### config.mk
export PLATFORM = asap7
export DESIGN_NAME = spi_slave_responder
export DESIGN_NICKNAME = d
export VERILOG_FILES = /design/src/rtl/spi_slave_pkg.sv /design/src/rtl/spi_sync_edge.sv /design/src/rtl/spi_slave_responder.sv
export SDC_FILE = /design/constraint.sdc
export NUM_CORES = 1
export LEC_CHECK = 0
export ABC_AREA = 1
export BUFFER_PORTS_ARGS = -buffer_cell BUFx2_ASAP7_75t_R
export CAP_MARGIN = 40
export CORE_MARGIN = 0.5
export CORE_UTILIZATION = 64
export CORNER = TC
export DETAILED_ROUTE_END_ITERATION = 10
export PLACE_DENSITY = 0.87
export SETUP_SLACK_MARGIN = 5.0
export SLEW_MARGIN = 20
export SYNTH_ARGS = -nofsm -noshare
export SYNTH_HDL_FRONTEND = slang
export SYNTH_HIERARCHICAL = 1
export SYNTH_MINIMUM_KEEP_SIZE = 0
export SYNTH_SLANG_ARGS = --single-unit
export TNS_END_PERCENT = 100
### constraint.sdc
# times in ps, capacitances in fF
create_clock -name sys_clk -period 576 [get_ports sys_clk]
set_clock_uncertainty 15 [all_clocks]
set_input_delay 0 -clock sys_clk [delete_from_list [all_inputs] [get_ports sys_clk]]
set_output_delay 0 -clock sys_clk [all_outputs]
set_load 3 [all_outputs]
### src/rtl/spi_slave_pkg.sv
// Shared types and helpers for the SPI responder.
package spi_slave_pkg;

  localparam int unsigned BYTE_W = 8;

  typedef enum logic [1:0] {
    WAIT_IDLE = 2'd0,
    IDLE      = 2'd1,
    ACTIVE    = 2'd2
  } state_e;

  // Modes 0 and 3 sample on the rising edge, modes 1 and 2 on the falling edge.
  function automatic logic sample_on_rise(input logic cpol, input logic cpha);
    return (cpol ^ cpha) == 1'b0;
  endfunction

endpackage

### src/rtl/spi_sync_edge.sv
// Two-flop synchroniser with a history flop producing rise/fall pulses.
module spi_sync_edge (
  input  logic clk_i,
  input  logic rst_i,
  input  logic d_i,
  output logic q_o,
  output logic rise_o,
  output logic fall_o
);

  logic meta_q, sync_q, hist_q;

  always_ff @(posedge clk_i) begin
    if (rst_i) begin
      meta_q <= 1'b0;
      sync_q <= 1'b0;
      hist_q <= 1'b0;
    end else begin
      meta_q <= d_i;
      sync_q <= meta_q;
      hist_q <= sync_q;
    end
  end

  assign q_o    = sync_q;
  assign rise_o = sync_q & ~hist_q;
  assign fall_o = ~sync_q & hist_q;

endmodule

### src/rtl/spi_slave_responder.sv
// Oversampling SPI target with rx/tx byte handshakes.
// Optional loopback port enabled by SPI_SLAVE_RESPONDER_LOOPBACK_EN.
module spi_slave_responder
  import spi_slave_pkg::*;
#(
  parameter logic CPOL      = 1'b1,
  parameter logic CPHA      = 1'b1,
  parameter logic MSB_FIRST = 1'b1,
  parameter logic IDLE_MISO = 1'b1
) (
  input  logic              sys_clk,
  input  logic              sys_rst,
  input  logic              spi_clk_i,
  input  logic              spi_mosi_i,
  input  logic              spi_cs_i,
  output logic              spi_miso_o,
  output logic [BYTE_W-1:0] rx_data_o,
  output logic              rx_valid_o,
  input  logic              rx_ready_i,
  input  logic [BYTE_W-1:0] tx_data_i,
  input  logic              tx_valid_i,
  output logic              tx_ready_o,
  output logic              busy_o,
  output logic              overrun_o,
  output logic              underrun_o
`ifdef SPI_SLAVE_RESPONDER_LOOPBACK_EN
  ,
  input  logic              loopback_i
`endif
);

  localparam logic SAMPLE_RISE = sample_on_rise(CPOL, CPHA);
  localparam logic [BYTE_W-1:0] IDLE_BYTE = {BYTE_W{IDLE_MISO}};

  logic clk_q, clk_rise, clk_fall;
  logic mosi_q, mosi_rise, mosi_fall;
  logic cs_q, cs_rise, cs_fall;
  logic sample_edge, shift_edge, loop;

  spi_sync_edge u_sync_clk (
    .clk_i(sys_clk), .rst_i(sys_rst), .d_i(spi_clk_i),
    .q_o(clk_q), .rise_o(clk_rise), .fall_o(clk_fall)
  );
  spi_sync_edge u_sync_mosi (
    .clk_i(sys_clk), .rst_i(sys_rst), .d_i(spi_mosi_i),
    .q_o(mosi_q), .rise_o(mosi_rise), .fall_o(mosi_fall)
  );
  spi_sync_edge u_sync_cs (
    .clk_i(sys_clk), .rst_i(sys_rst), .d_i(spi_cs_i),
    .q_o(cs_q), .rise_o(cs_rise), .fall_o(cs_fall)
  );

  logic unused_sync;
  assign unused_sync = clk_q ^ mosi_rise ^ mosi_fall;

  assign sample_edge = SAMPLE_RISE ? clk_rise : clk_fall;
  assign shift_edge  = SAMPLE_RISE ? clk_fall : clk_rise;

`ifdef SPI_SLAVE_RESPONDER_LOOPBACK_EN
  assign loop = loopback_i;
`else
  assign loop = 1'b0;
`endif

  state_e            state_q, state_d;
  logic [2:0]        bit_cnt_q, bit_cnt_d;
  logic [BYTE_W-1:0] rx_shift_q, rx_shift_d;
  logic [BYTE_W-1:0] rx_data_q, rx_data_d;
  logic              rx_valid_q, rx_valid_d;
  logic              done_q, done_d;
  logic              overrun_q, overrun_d;
  logic              underrun_q, underrun_d;
  logic [BYTE_W-1:0] hold_q, hold_d;
  logic              hold_full_q, hold_full_d;
  logic [BYTE_W-1:0] tx_shift_q, tx_shift_d;
  logic              miso_q, miso_d;
  logic              first_q, first_d;
  logic              reload_q, reload_d;
  logic [BYTE_W-1:0] tx_cur;
  logic              take, take_rx;

  always_comb begin
    state_d     = state_q;
    bit_cnt_d   = bit_cnt_q;
    rx_shift_d  = rx_shift_q;
    rx_data_d   = rx_data_q;
    rx_valid_d  = rx_valid_q;
    done_d      = 1'b0;
    overrun_d   = 1'b0;
    underrun_d  = 1'b0;
    hold_d      = hold_q;
    hold_full_d = hold_full_q;
    tx_shift_d  = tx_shift_q;
    miso_d      = miso_q;
    first_d     = first_q;
    reload_d    = reload_q;
    tx_cur      = tx_shift_q;
    take        = 1'b0;
    take_rx     = 1'b0;

    if (tx_valid_i && !hold_full_q) begin
      hold_d      = tx_data_i;
      hold_full_d = 1'b1;
    end

    case (state_q)
      WAIT_IDLE: begin
        miso_d = IDLE_MISO;
        if (cs_q) state_d = IDLE;
      end
      IDLE: begin
        miso_d = IDLE_MISO;
        if (cs_fall) begin
          state_d    = ACTIVE;
          bit_cnt_d  = '0;
          rx_shift_d = '0;
          tx_shift_d = hold_full_q ? hold_q : IDLE_BYTE;
          take       = 1'b1;
          first_d    = ~CPHA;
          reload_d   = 1'b0;
        end
      end
      ACTIVE: begin
        if (cs_rise) begin
          state_d  = IDLE;
          miso_d   = IDLE_MISO;
          first_d  = 1'b0;
          reload_d = 1'b0;
        end else begin
          if (sample_edge) begin
            rx_shift_d = MSB_FIRST ? {rx_shift_q[BYTE_W-2:0], mosi_q}
                                   : {mosi_q, rx_shift_q[BYTE_W-1:1]};
            bit_cnt_d  = bit_cnt_q + 3'd1;
            if (bit_cnt_q == 3'd7) begin
              done_d   = 1'b1;
              reload_d = 1'b1;
            end
          end
          // The byte-boundary reload is deferred to the next shift edge so the
          // holding register is only consumed (or underrun flagged) when a byte really starts.
          if (shift_edge || first_q) begin
            first_d = 1'b0;
            if (reload_q) begin
              reload_d = 1'b0;
              take     = 1'b1;
              take_rx  = loop;
              tx_cur   = loop ? rx_shift_q : (hold_full_q ? hold_q : IDLE_BYTE);
            end
            miso_d     = MSB_FIRST ? tx_cur[BYTE_W-1] : tx_cur[0];
            tx_shift_d = MSB_FIRST ? {tx_cur[BYTE_W-2:0], IDLE_MISO}
                                   : {IDLE_MISO, tx_cur[BYTE_W-1:1]};
          end
        end
      end
      default: state_d = WAIT_IDLE;
    endcase

    if (take && !take_rx) begin
      if (hold_full_q) hold_full_d = 1'b0;
      else             underrun_d  = 1'b1;
    end

    if (rx_valid_q && rx_ready_i) rx_valid_d = 1'b0;
    if (done_q) begin
      if (rx_valid_q && !rx_ready_i) begin
        overrun_d = 1'b1;
      end else begin
        rx_data_d  = rx_shift_q;
        rx_valid_d = 1'b1;
      end
    end
  end

  always_ff @(posedge sys_clk) begin
    if (sys_rst) begin
      state_q     <= WAIT_IDLE;
      bit_cnt_q   <= '0;
      rx_shift_q  <= '0;
      rx_data_q   <= '0;
      rx_valid_q  <= 1'b0;
      done_q      <= 1'b0;
      overrun_q   <= 1'b0;
      underrun_q  <= 1'b0;
      hold_q      <= '0;
      hold_full_q <= 1'b0;
      tx_shift_q  <= IDLE_BYTE;
      miso_q      <= IDLE_MISO;
      first_q     <= 1'b0;
      reload_q    <= 1'b0;
    end else begin
      state_q     <= state_d;
      bit_cnt_q   <= bit_cnt_d;
      rx_shift_q  <= rx_shift_d;
      rx_data_q   <= rx_data_d;
      rx_valid_q  <= rx_valid_d;
      done_q      <= done_d;
      overrun_q   <= overrun_d;
      underrun_q  <= underrun_d;
      hold_q      <= hold_d;
      hold_full_q <= hold_full_d;
      tx_shift_q  <= tx_shift_d;
      miso_q      <= miso_d;
      first_q     <= first_d;
      reload_q    <= reload_d;
    end
  end

  assign spi_miso_o = miso_q;
  assign rx_data_o  = rx_data_q;
  assign rx_valid_o = rx_valid_q;
  assign tx_ready_o = ~hold_full_q;
  assign busy_o     = (state_q == ACTIVE);
  assign overrun_o  = overrun_q;
  assign underrun_o = underrun_q;

endmodule

# ---- Word level (Yosys, flattened, before mapping)
# Index checks and enable logic that the tools add are counted.
dict set report word_totals {
  register_bits 53
  latchBits 0
  ramBits 0
  rom_bits 0
  input_bits 15
  output_inout_bits 14
  elab_cells 112
  mem_count 0
}
dict set report op_classes {
  addsub 1
  n_mul 0
  div 0
  magnitude_cmp 0
  n_eq_ne 10
  shifts 0
  n_mux 45
  n_bitwise 14
  reduce_logical 20
}
# cell n
set ops {}
lappend ops {{two-way mux 8 bit} 8}
lappend ops {{case mux 8 bit (2 select lines)} 2}
lappend ops {{two-way mux 1 bit} 23}
lappend ops {{NOT 1 bit} 10}
lappend ops {{two-way mux 3 bit} 3}
lappend ops {{!= test 2 x 1 -> 1 bit, second input constant} 4}
lappend ops {{case mux 1 bit (2 select lines)} 4}
lappend ops {{AND reduction 4 bit} 2}
lappend ops {{two-way mux 2 bit} 3}
lappend ops {{case mux 2 bit (3 select lines)} 1}
lappend ops {{case mux 3 bit (2 select lines)} 1}
lappend ops {{AND reduction 2 bit} 3}
lappend ops {{AND reduction 3 bit} 2}
lappend ops {{OR reduction 2 bit} 3}
lappend ops {{AND 1 bit} 4}
lappend ops {{!= test 2 bit, second input constant} 2}
lappend ops {{nonzero test 2 bit} 2}
lappend ops {{OR reduction 4 bit} 1}
lappend ops {{adder 3 x 1 -> 3 bit, second input constant} 1}
lappend ops {{== test 3 bit, second input constant} 1}
lappend ops {{logical AND 1 bit} 3}
lappend ops {{!= test 3 x 1 -> 1 bit, second input constant} 1}
lappend ops {{== test 2 x 1 -> 1 bit, second input constant} 1}
lappend ops {{== test 2 bit, second input constant} 1}
lappend ops {{other kinds (3)} 4}

# ---- Logic depth before layout (Yosys ltp)
# Gate-level depths: netlist of the first run.
dict set report logic_depth {
  depth_word 8
  mapped_depth 8
  ltp_nobuf 8
}

# ---- Hierarchy
# The synthesis of the first run kept the hierarchy.
# module n_inst cells_per_inst area_per_inst_um2 seq_area_each_um2
set modules_own_cells {}
lappend modules_own_cells {spi_slave_responder 1 281 34.613 12.830}
lappend modules_own_cells {spi_sync_edge 3 11 1.545 0.875}

# ---- Worst setup path after synthesis of the first run
# No wires, ideal clock.
dict set report synth_path {
  kind {reg-to-reg}
  start {register u_sync_cs.sync_q, in the netlist u_sync_cs/q_o}
  end {register rx_shift_q[0]}
  setup_ps 20.5
  arrival_ps 219.3
  t_required_ps 540.5
  slack_ps 321.2
  path_stages_with_launch 8
  path_buffers 0
  period_less_slack_ps 254.8
  path_cell_list {DFFHQNx1 -> INVx4 -> NOR2x2 -> INVx1 -> NOR3x1 -> OAI21x1 -> NOR2x1 -> NOR2x1}
}
dict set report synth_via {
  elab_chain_len 4
  word_cells_on_any_way 6
  cone_classes {eq/ne: 2; bitwise: 3; reduce/logical: 1}
}
# item line_no
set synth_rtl {}
lappend synth_rtl {{start, declared} spi_sync_edge.sv:11} ;# logic meta_q, sync_q, hist_q;
lappend synth_rtl {{start signal, assigned} spi_sync_edge.sv:20} ;# sync_q <= meta_q;
lappend synth_rtl {{NOT 1 bit} spi_sync_edge.sv:27} ;# assign fall_o = ~sync_q & hist_q;
lappend synth_rtl {{AND 1 bit} spi_sync_edge.sv:27}
lappend synth_rtl {{net cs_fall} spi_slave_responder.sv:37} ;# logic cs_q, cs_rise, cs_fall;
lappend synth_rtl {{!= test 2 bit (no line)} -}
lappend synth_rtl {{AND reduction 4 bit (no line)} -}
lappend synth_rtl {{end signal, assigned} spi_slave_responder.sv:193} ;# rx_shift_q <= rx_shift_d;
lappend synth_rtl {{end, declared} spi_slave_responder.sv:67} ;# logic [BYTE_W-1:0] rx_shift_q, rx_shift_d;
# The timed path passes the listed nets, and every way through them passes these cells.
# A chain may end at the register's enable or synchronous reset.

# ---- Final worst setup path of the first run
dict set report layout_path {
  start {register state_q[1]}
  end {register tx_shift_q[6]}
}
dict set report layout_via {
  elab_chain_len 3
  word_cells_on_any_way 8
  cone_classes {eq/ne: 5; mux: 1; reduce/logical: 2}
}
# item line_no
set layout_rtl {}
lappend layout_rtl {{start, declared} spi_slave_responder.sv:65} ;# state_e state_q, state_d;
lappend layout_rtl {{start signal, assigned} spi_slave_responder.sv:191} ;# state_q <= state_d;
lappend layout_rtl {{== test 2 bit / == test 2 x 1 -> 1 bit (equally long branches)} spi_slave_responder.sv:106} ;# case (state_q)
lappend layout_rtl {{!= test 2 x 1 -> 1 bit (no line), or another cell as far along} -}
lappend layout_rtl {{AND reduction 4 bit (no line)} -}
lappend layout_rtl {{end signal, assigned} spi_slave_responder.sv:201} ;# tx_shift_q <= tx_shift_d;
lappend layout_rtl {{end, declared} spi_slave_responder.sv:75} ;# logic [BYTE_W-1:0] tx_shift_q, tx_shift_d;
# Parallel ways exist; a longest one is shown, timed or not.

==> impl_metrics.yaml, run 1 <==
outcome:
  status: "finished clean"
yosys:
  syn_area_per_cell_um2: 0.125
  ys_warn_count: 35
  synth_nets: 324
  synth_area_um2: 38.6
  synth_cells: 309
grt:
  grt_overflow: 0
  grt_first_pass_wirelength_mm: 1.06
  grt_start_max_net_pins: 34
  grt_pass1_vias: 2460
  grt_usage: 0.108
setup_path:
  crit_buf_inv: 2
  rrSetupSlack_ps: 265
  slowest_stage: "DFFHQNx1"
  crit_family: "flip-flops"
  r2r-end: "tx_shift_q[6]$_SDFFE_PP1P_"
  critPathKind: "reg -> reg"
  cp_data_required_time_ps: 605
  timing.rr.start: "state_q[1]$_SDFFE_PP0P_"
  reg2reg_depth: 7
  critPathMaxStageDelay_ps: 95
  end_kind: "flip-flop"
  startpoint_type: "flip-flop"
  crit_chain: "INVx2 > NAND2x1 > BUFx3 > OAI21x1 > OAI21x1 > NAND2x1 > NAND2x1"
  worst-path-max-fanout: 19
  critPathMostFrequentCell: "NAND2x1"
  cp.arrival_ps: 341
clock_network:
  cts-root-buf: "BUFx2"
  clock-sinks: 52
  clk_pin_slew_ps: 46
  cts_buffer_depth: 2
  numCtsBuffers: 5
  cts_tree: "done"
  clock_latency_ps: 59
  postCtsSetupBuffers: 0
  htreeDepth: 2
power:
  powerDensity_nw_per_um2: 4440
  ir_worst_vdd_v: 0.00151
  leakage_nw: 41.7
placement:
  dp.cells: 383
  place_area_um2: 41.2
  portBuffers: 28
  gp_congestion: 0.518
  pre_cts_ws_ps: 282
  dp_hpwl_um: 379
die:
  io_pins: 29
  chipWidth_um: 8.77
  die_h_um: 8.77
  rows: 28
  core_area_um2: 58.4
  die_area_um2: 76.8
  initial_core_util: 0.661
sta:
  max_freq_mhz: 3210
  setup_viol_count_final: 0
  fin_ws_ps: 265
  finalSetupTns_ps: 0
  slew_viol_final: 0
  fin_crit_sh: 0.541
  rsz0062_at_grt: "false"
  finalWorstPathRequiredPeriod_ps: 311
  hold_violations: 0
  worst_slew_pin_slew_ps: 152
  maxSlewHeadroom: 0.525
route:
  drtIter0Drc: 54
  ant_nets: 0
  firstDrtPassIters: 4
  dr_wl_m3_um: 330
  vias_per_cell: 5.94
  drt-total-wl_um: 631
  wl_per_cell_um: 1.40
  drc_errors: 0
  highest-signal-layer: "M5"
  wl_m4_um: 48
  via_count: 2673
  wl_m2_um: 234
finish:
  antennaDiodeCount: 0
  finalNetCount: 408
  stdcell_area_um2: 46.6
  fin_cells: 450
  fillCellCount: 270
  areaGrowthSynthToFinish_pct: 20.8
  drive_gt1_frac: 0.322
  finish.utilization: 0.799
worst_hold_path:
  min_to: "u_sync_cs/meta_q$_SDFF_PP0_"
  worstHoldPathCells: 6
  hold_path_class: "in -> reg"
  hp-start: "sys_rst"
run:
  max-cap-violations: 0
[worst reg2reg max path, stage by stage (launching register included)]
cell and delay (ps):
DFFHQNx1 95, INVx2 36, NAND2x1 26, BUFx3 51, OAI21x1 32, OAI21x1 13, NAND2x1 13, NAND2x1 18
[cell type report]
| cell class | instances | area (um2) | share of cell area |
|---|---|---|---|
| well taps | 56 | 1.63 | 0.0350 |
| flip-flops and latches | 52 | 15.2 | 0.325 |
| inverters | 51 | 2.48 | 0.0532 |
| clock buffers | 7 | 1.01 | 0.0216 |
| repair buffers | 89 | 6.52 | 0.140 |
| clock inverters | 1 | 0.0729 | 0.00156 |
| multi-input cells | 194 | 19.8 | 0.424 |
[cells in the final DEF, fill, tap and decap left out, drive strengths merged]
cell type / count
OR3: 1
AOI21: 18
OA211: 17
OAI21: 31
NOR2: 54
AND4: 2
DFFHQN: 52
NOR3: 4
OA21: 2
INV: 52
AO21: 3
AND2: 1
BUF: 96
NAND2: 52
NAND3: 3
AND3: 6
[through the flow]
stage / total power [mW] / hold WS, ps
after floorplan: 0.132 / -19.5
after global placement: 0.135 / 5.06
after detailed placement: 0.136 / 5.88
after CTS: 0.207 / 1.57
after global routing: 0.212 / 1.21
final: 0.207 / 3.73
[how the worst max path moves through the flow]
stage	from	to	slack [ps]	cells past startpoint
finish	state_q[1]$_SDFFE_PP0P_	tx_shift_q[6]$_SDFFE_PP1P_	265	7
global route	state_q[1]$_SDFFE_PP0P_	tx_shift_q[6]$_SDFFE_PP1P_	256	7
CTS	state_q[1]$_SDFFE_PP0P_	tx_shift_q[6]$_SDFFE_PP1P_	273	7
detailed placement	state_q[1]$_SDFFE_PP0P_	tx_shift_q[6]$_SDFFE_PP1P_	282	7
global placement	state_q[1]$_SDFFE_PP0P_	tx_shift_q[6]$_SDFFE_PP1P_	287	7
floorplan	u_sync_cs/q_o$_SDFF_PP0_	rx_shift_q[0]$_SDFFE_PP0P_	321	7
[routing by layer]
| layer | up-vias | global-route usage |
|---|---|---|
| M1 | 1137 | - |
| M2 | 1380 | 0.244 |
| M3 | 126 | 0.223 |
| M4 | 30 | 0.0258 |
| M5 | 0 | 0.0326 |
| M6 | 0 | 0 |
| M7 | - | 0 |
[registers in the layout, indices dropped and copies added (netlist names), 2 cells and up]
signal / cells
state_q: 2
rx_shift_q: 8
hold_q: 8
rx_data_o: 8
tx_shift_q: 8
bit_cnt_q: 3
[what timing repair did]
item | 4_1_cts | 5_1_grt
hold endpoints to repair | 37 | 0
resized for setup | 0 | 0
hold buffers | 59 | 0
endpoints found under the setup margin | 0 | 0
[power breakdown]
group | switching (mW) | leakage (nW) | internal, mW
clock | 0.0344 | 1.44 | 0.0341
combinational | 0.0138 | 28.8 | 0.0124
sequential | 0.00310 | 11.4 | 0.109
total | 0.0513 | 41.7 | 0.156
No activity file was read; power rests on OpenSTA's default activity.
==> run 2, diff against run 1 <==
- CORE_UTILIZATION: 64 -> 53
- PLACE_DENSITY: 0.87 -> 0.77
- clock period: 576 -> 250 ps (I/O delays scaled with it)
==> run 2 against run 1 <==
  * The run now ends with negative setup slack unresolved
  * Sequential share of layout area is 2.3 points lower
  * Critical path depth is the same
  * Die area grew 18%
  * Core utilization is 9.1 points lower
  * Global-route usage fell by 2.1 points
  * Via count rose by 1.2%
==> impl_metrics.yaml, run 2 (synthesis results as in run 1) <==
outcome:
  status: "finished with violations"
  violations: "negative setup slack"
finish:
  stdcell_area_um2: 50.2
  drive_gt1_frac: 0.381
  antennaDiodeCount: 0
  multi_input_area_um2: 20.3
  layout_commonest_cell: "BUFx2"
  finalNetCount: 430
  regArea_um2: 15.2
  fin_cells: 477
  final_cell_mix: "BUFx2 (81), DFFHQNx1 (52), NOR2x1 (50)"
  fillCellCount: 340
  finish.utilization: 0.707
  areaGrowthSynthToFinish_pct: 30.0
placement:
  gp_congestion: 0.514
  portBuffers: 28
  place_area_um2: 43.2
  pre_cts_ws_ps: 4.04
  dp_hpwl_um: 400
  dp.cells: 405
setup_path:
  worst-path-max-fanout: 5
  r2r-end: "rx_shift_q[0]$_SDFFE_PP0P_"
  end_kind: "flip-flop"
  cp_data_required_time_ps: 281
  crit_end: "rx_shift_q[0]$_SDFFE_PP0P_"
  startpoint_type: "flip-flop"
  cp.arrival_ps: 281
  crit_path_start: "u_sync_cs/q_o$_SDFF_PP0_"
  timing.rr.start: "u_sync_cs/q_o$_SDFF_PP0_"
  rrSetupSlack_ps: -0.1
  critPathKind: "reg -> reg"
  reg2reg_depth: 7
sta:
  hold_violations: 0
  maxSlewHeadroom: 0.680
  rsz0062_at_grt: "true"
  worst_slew_pin_slew_ps: 103
  fin_ws_ps: -0.116
  setup_viol_count_final: 1
  fin_crit_sh: 1.00
  finalWorstPathRequiredPeriod_ps: 250
  slew_viol_final: 0
  max_freq_mhz: 4000
clock_network:
  cts_tree: "done"
  clock_latency_ps: 59
  clock-sinks: 52
  numCtsBuffers: 5
  cts-root-buf: "BUFx2"
  clk_pin_slew_ps: 45
  cts_buffer_depth: 2
  htreeDepth: 2
power:
  leakage_nw: 49.9
  power.internal_mw: 0.360
  p_seq_frac: 0.540
  powerDensity_nw_per_um2: 9490
  netSwitchingFraction: 0.244
  power_mw: 0.476
  clkPwrFrac: 0.321
  pwr-share-comb: 0.139
  ir_worst_vdd_v: 0.00397
  switchingPower_mw: 0.116
die:
  die_h_um: 9.53
  chipWidth_um: 9.53
  core_area_um2: 71.0
  io_pins: 29
  die_area_um2: 90.9
  rows: 31
  initial_core_util: 0.544
route:
  wl_m4_um: 32
  wl_per_cell_um: 1.35
  ant_nets: 0
  drtIter0Drc: 44
  drc_errors: 0
  drt-total-wl_um: 643
  vias_per_cell: 5.67
  dr_wl_m3_um: 341
  wl_m2_um: 259
  firstDrtPassIters: 2
  via_count: 2706
grt:
  grt_util_m3: 0.184
  grt_first_pass_wirelength_mm: 1.02
  grt-busiest-layer: "M2"
  grt_usage: 0.0874
  m4_usage: 0.0161
  grt_start_max_net_pins: 34
  grt_pass1_vias: 2470
  m2_usage: 0.199
  grt_overflow: 0
run:
  max-cap-violations: 0
worst_hold_path:
  hold_path_class: "in -> reg"
==> run 2: worst min-delay path by stage <==
stage                                   endpoint  slack [ps]    startpoint  cells after the start
floorplan           u_sync_clk/hist_q$_SDFF_PP0_         -20       sys_rst                      1
global placement    u_sync_clk/meta_q$_SDFF_PP0_           5     spi_clk_i                      3
detailed placement   u_sync_cs/meta_q$_SDFF_PP0_           5      spi_cs_i                      3
CTS                 u_sync_clk/meta_q$_SDFF_PP0_         0.1     spi_clk_i                      7
global route              hold_q[1]$_SDFFE_PP0P_        0.08  tx_data_i[1]                      5
finish                    hold_q[1]$_SDFFE_PP0P_           2  tx_data_i[1]                      5
==> run 2: power by group through the flow <==
stage	clock network, mW	logic, mW	registers (mW)
global placement	0	0.0469	0.268
global route	0.160	0.0694	0.257
floorplan	0	0.0370	0.268
detailed placement	0	0.0472	0.268
CTS	0.153	0.0614	0.257
finish	0.153	0.0662	0.257
==> run 2: per-layer routing <==
metal  share of wire  vias to the layer above
M7                 0                        -
M6                 0                        0
M5             0.016                        0
M4             0.050                       11
M3              0.53                       95
M2              0.40                     1423
M1                 -                     1177
==> run 2: repair_timing <==
item,CTS,global route
cloned,0,2
pin swaps,2,8
resized for setup,3,14
setup endpoints to repair,11,27
setup buffers,3,11
hold buffers,47,2
endpoints found under the hold margin,52,2
==> run 2: layout make-up <==
cell class / instances / share of cell area
inverter: 51 / 0.0508
tap: 62 / 0.0360
timing repair buffer: 111 / 0.186
multi-input combinational: 194 / 0.405
clock buffer: 7 / 0.0200
sequential: 52 / 0.302
==> run 2: per-stage QoR <==
stage / setup TNS, ps / hold slack (ps)
2_1_floorplan: -14.7 / -19.5
6_report: -0.116 / 1.75
3_3_place_gp: 0 / 5.00
3_5_place_dp: 0 / 5.46
5_1_grt: -39.5 / 0.0806
4_1_cts: 0 / 0.122
==> run 2: worst max-delay path, cell delays in order (launching register included) <==
cell	delay, ps
DFFHQNx1	76
NOR2x1	33
INVx2	21
NAND3x2	16
AOI21x1	22
BUFx3	30
OAI21x1	13
NOR2x1	12
==> run 3, diff against run 2 <==
- clock period: 250 -> 215 ps (I/O delays scaled with it)
==> run 3 against run 2 <==
  * Via count rose by 9.6%
  * Largest cell class unchanged
  * Final cell count increased by 5.7%
  * Die area did not move
  * Worst hold slack better by 0.43 ps
  * Register-to-register slack worse by 34 ps
  * Design area increased by 6.7%
  * Count of clock-buffer cells in the layout is 1 higher
  * The run still ends with negative setup slack unresolved
  * Sequential share of layout area shrank 1.9 points
==> impl_metrics.yaml, run 3 (synthesis results as in run 1) <==
outcome:
  status: "finished with violations"
  violations: "negative setup slack"
grt:
  grt_util_m3: 0.206
  grt_first_pass_wirelength_mm: 1.14
  grt_usage: 0.0973
  grt-busiest-layer: "M2"
  m2_usage: 0.218
  grt_overflow: 0
  m4_usage: 0.0235
  grt_start_max_net_pins: 20
  grt_pass1_vias: 2702
placement:
  dp.cells: 419
  dp_hpwl_um: 426
  gp_congestion: 0.517
  portBuffers: 28
  place_area_um2: 45.2
die:
  die_area_um2: 90.9
  core_area_um2: 71.0
  die_h_um: 9.53
  initial_core_util: 0.544
  rows: 31
  chipWidth_um: 9.53
  io_pins: 29
worst_hold_path:
  hold_path_class: "in -> reg"
route:
  via_count: 2965
  ant_nets: 0
  wl_per_cell_um: 1.46
  drt-total-wl_um: 738
  vias_per_cell: 5.88
  drc_errors: 0
  firstDrtPassIters: 3
  drtIter0Drc: 63
power:
  power_mw: 0.550
  ir_worst_vdd_v: 0.00377
  powerDensity_nw_per_um2: 10300
  leakage_nw: 56.1
clock_network:
  cts_tree: "done"
  numCtsBuffers: 5
  cts_buffer_depth: 2
  htreeDepth: 2
  clock_latency_ps: 59
  clk_pin_slew_ps: 48
  clock-sinks: 52
  cts-root-buf: "BUFx2"
finish:
  stdcell_area_um2: 53.5
  layout_commonest_cell: "BUFx2"
  areaGrowthSynthToFinish_pct: 38.7
  drive_gt1_frac: 0.446
  fin_cells: 504
  antennaDiodeCount: 0
  final_cell_mix: "BUFx2 (84), DFFHQNx1 (51), NAND2x1 (45), NOR2x1 (45), INVx1 (41)"
  finalNetCount: 456
setup_path:
  critPathKind: "reg -> reg"
  startpoint_type: "flip-flop"
  cp_data_required_time_ps: 243
  worst-path-max-fanout: 5
  end_kind: "flip-flop"
  cp.arrival_ps: 277
sta:
  fin_ws_ps: -33.7
  finalWorstPathRequiredPeriod_ps: 249
  hold_ws_ps: 2.19
  setup_viol_count_final: 25
  fin_crit_sh: 1.16
  slew_viol_final: 0
  maxSlewHeadroom: 0.750
  hold_violations: 0
  worst_slew_pin_slew_ps: 80.1
  max_freq_mhz: 4020
  rsz0062_at_grt: "true"
run:
  max-cap-violations: 0
==> run 3: changes by cell type in the layout (fill, tap and decap cells not counted), sizes merged <==
| cell | previous run | this run |
|---|---|---|
| BUF | 118 | 144 |
| INV | 51 | 52 |
==> run 3: area by class of cell <==
cell class	count	area (um2)
clock buffers	8	0.889
fillers	289	17.4
inverters	51	2.64
multi-input cells	194	21.0
flip-flops and latches	52	15.2
well taps	62	1.81
repair buffers	136	11.9
repair inverters	1	0.0729
==> run 3: what timing repair did <==
action                                 in CTS  in global routing
hold buffers                               48                  5
setup endpoints to repair                  27                 27
gates resized for setup                    10                 16
gates cloned                                1                  1
pin swaps                                  10                 20
setup buffers                              11                 12
endpoints found under the hold margin      39                  5
==> run 3: where the power goes <==
group          internal, mW  switching (mW)
clock                0.0712          0.0910
sequential            0.292         0.00729
combinational        0.0441          0.0439
total                 0.407           0.142
==> run 3: through the flow <==
step | utilization | setup WS, ps | setup TNS (ps)
final | 0.754 | -33.7 | -699
after global routing | 0.754 | -40.4 | -866
after CTS | 0.722 | -28.0 | -583
after detailed placement | 0.636 | -25.3 | -529
after global placement | 0.636 | -22.1 | -445
after floorplan | - | -39.0 | -541
==> run 3: routing by layer <==
metal  routed length (um)  up-vias
M1                      -     1229
M2                    273     1604
M3                    413      123
M4                     43        9
M5                      8        0
M6                      0        0
M7                      0        -
==> run 3: worst max-delay path, cell delays in order (launching register included) <==
cell and delay, ps:
DFFHQNx1 63, BUFx3 26, INVx4 9, NOR2x2 13, INVx3 13, NOR3x2 19, OAI21x1 22, BUFx6f 28
NAND2x2 10, AOI21x1 12
==> run 3: final timing paths <==
path                                               startpoint  slack [ps]  depth (start not counted)                          end
worst min register to register  u_sync_mosi/meta_q$_SDFF_PP0_          35                          1   u_sync_mosi/q_o$_SDFF_PP0_
worst max register to register       u_sync_cs/q_o$_SDFF_PP0_         -34                          9    bit_cnt_q[0]$_SDFFE_PP0P_
worst max-delay path                 u_sync_cs/q_o$_SDFF_PP0_         -34                          9    bit_cnt_q[0]$_SDFFE_PP0P_
worst min-delay path                                  sys_rst           2                          5  u_sync_cs/hist_q$_SDFF_PP0_
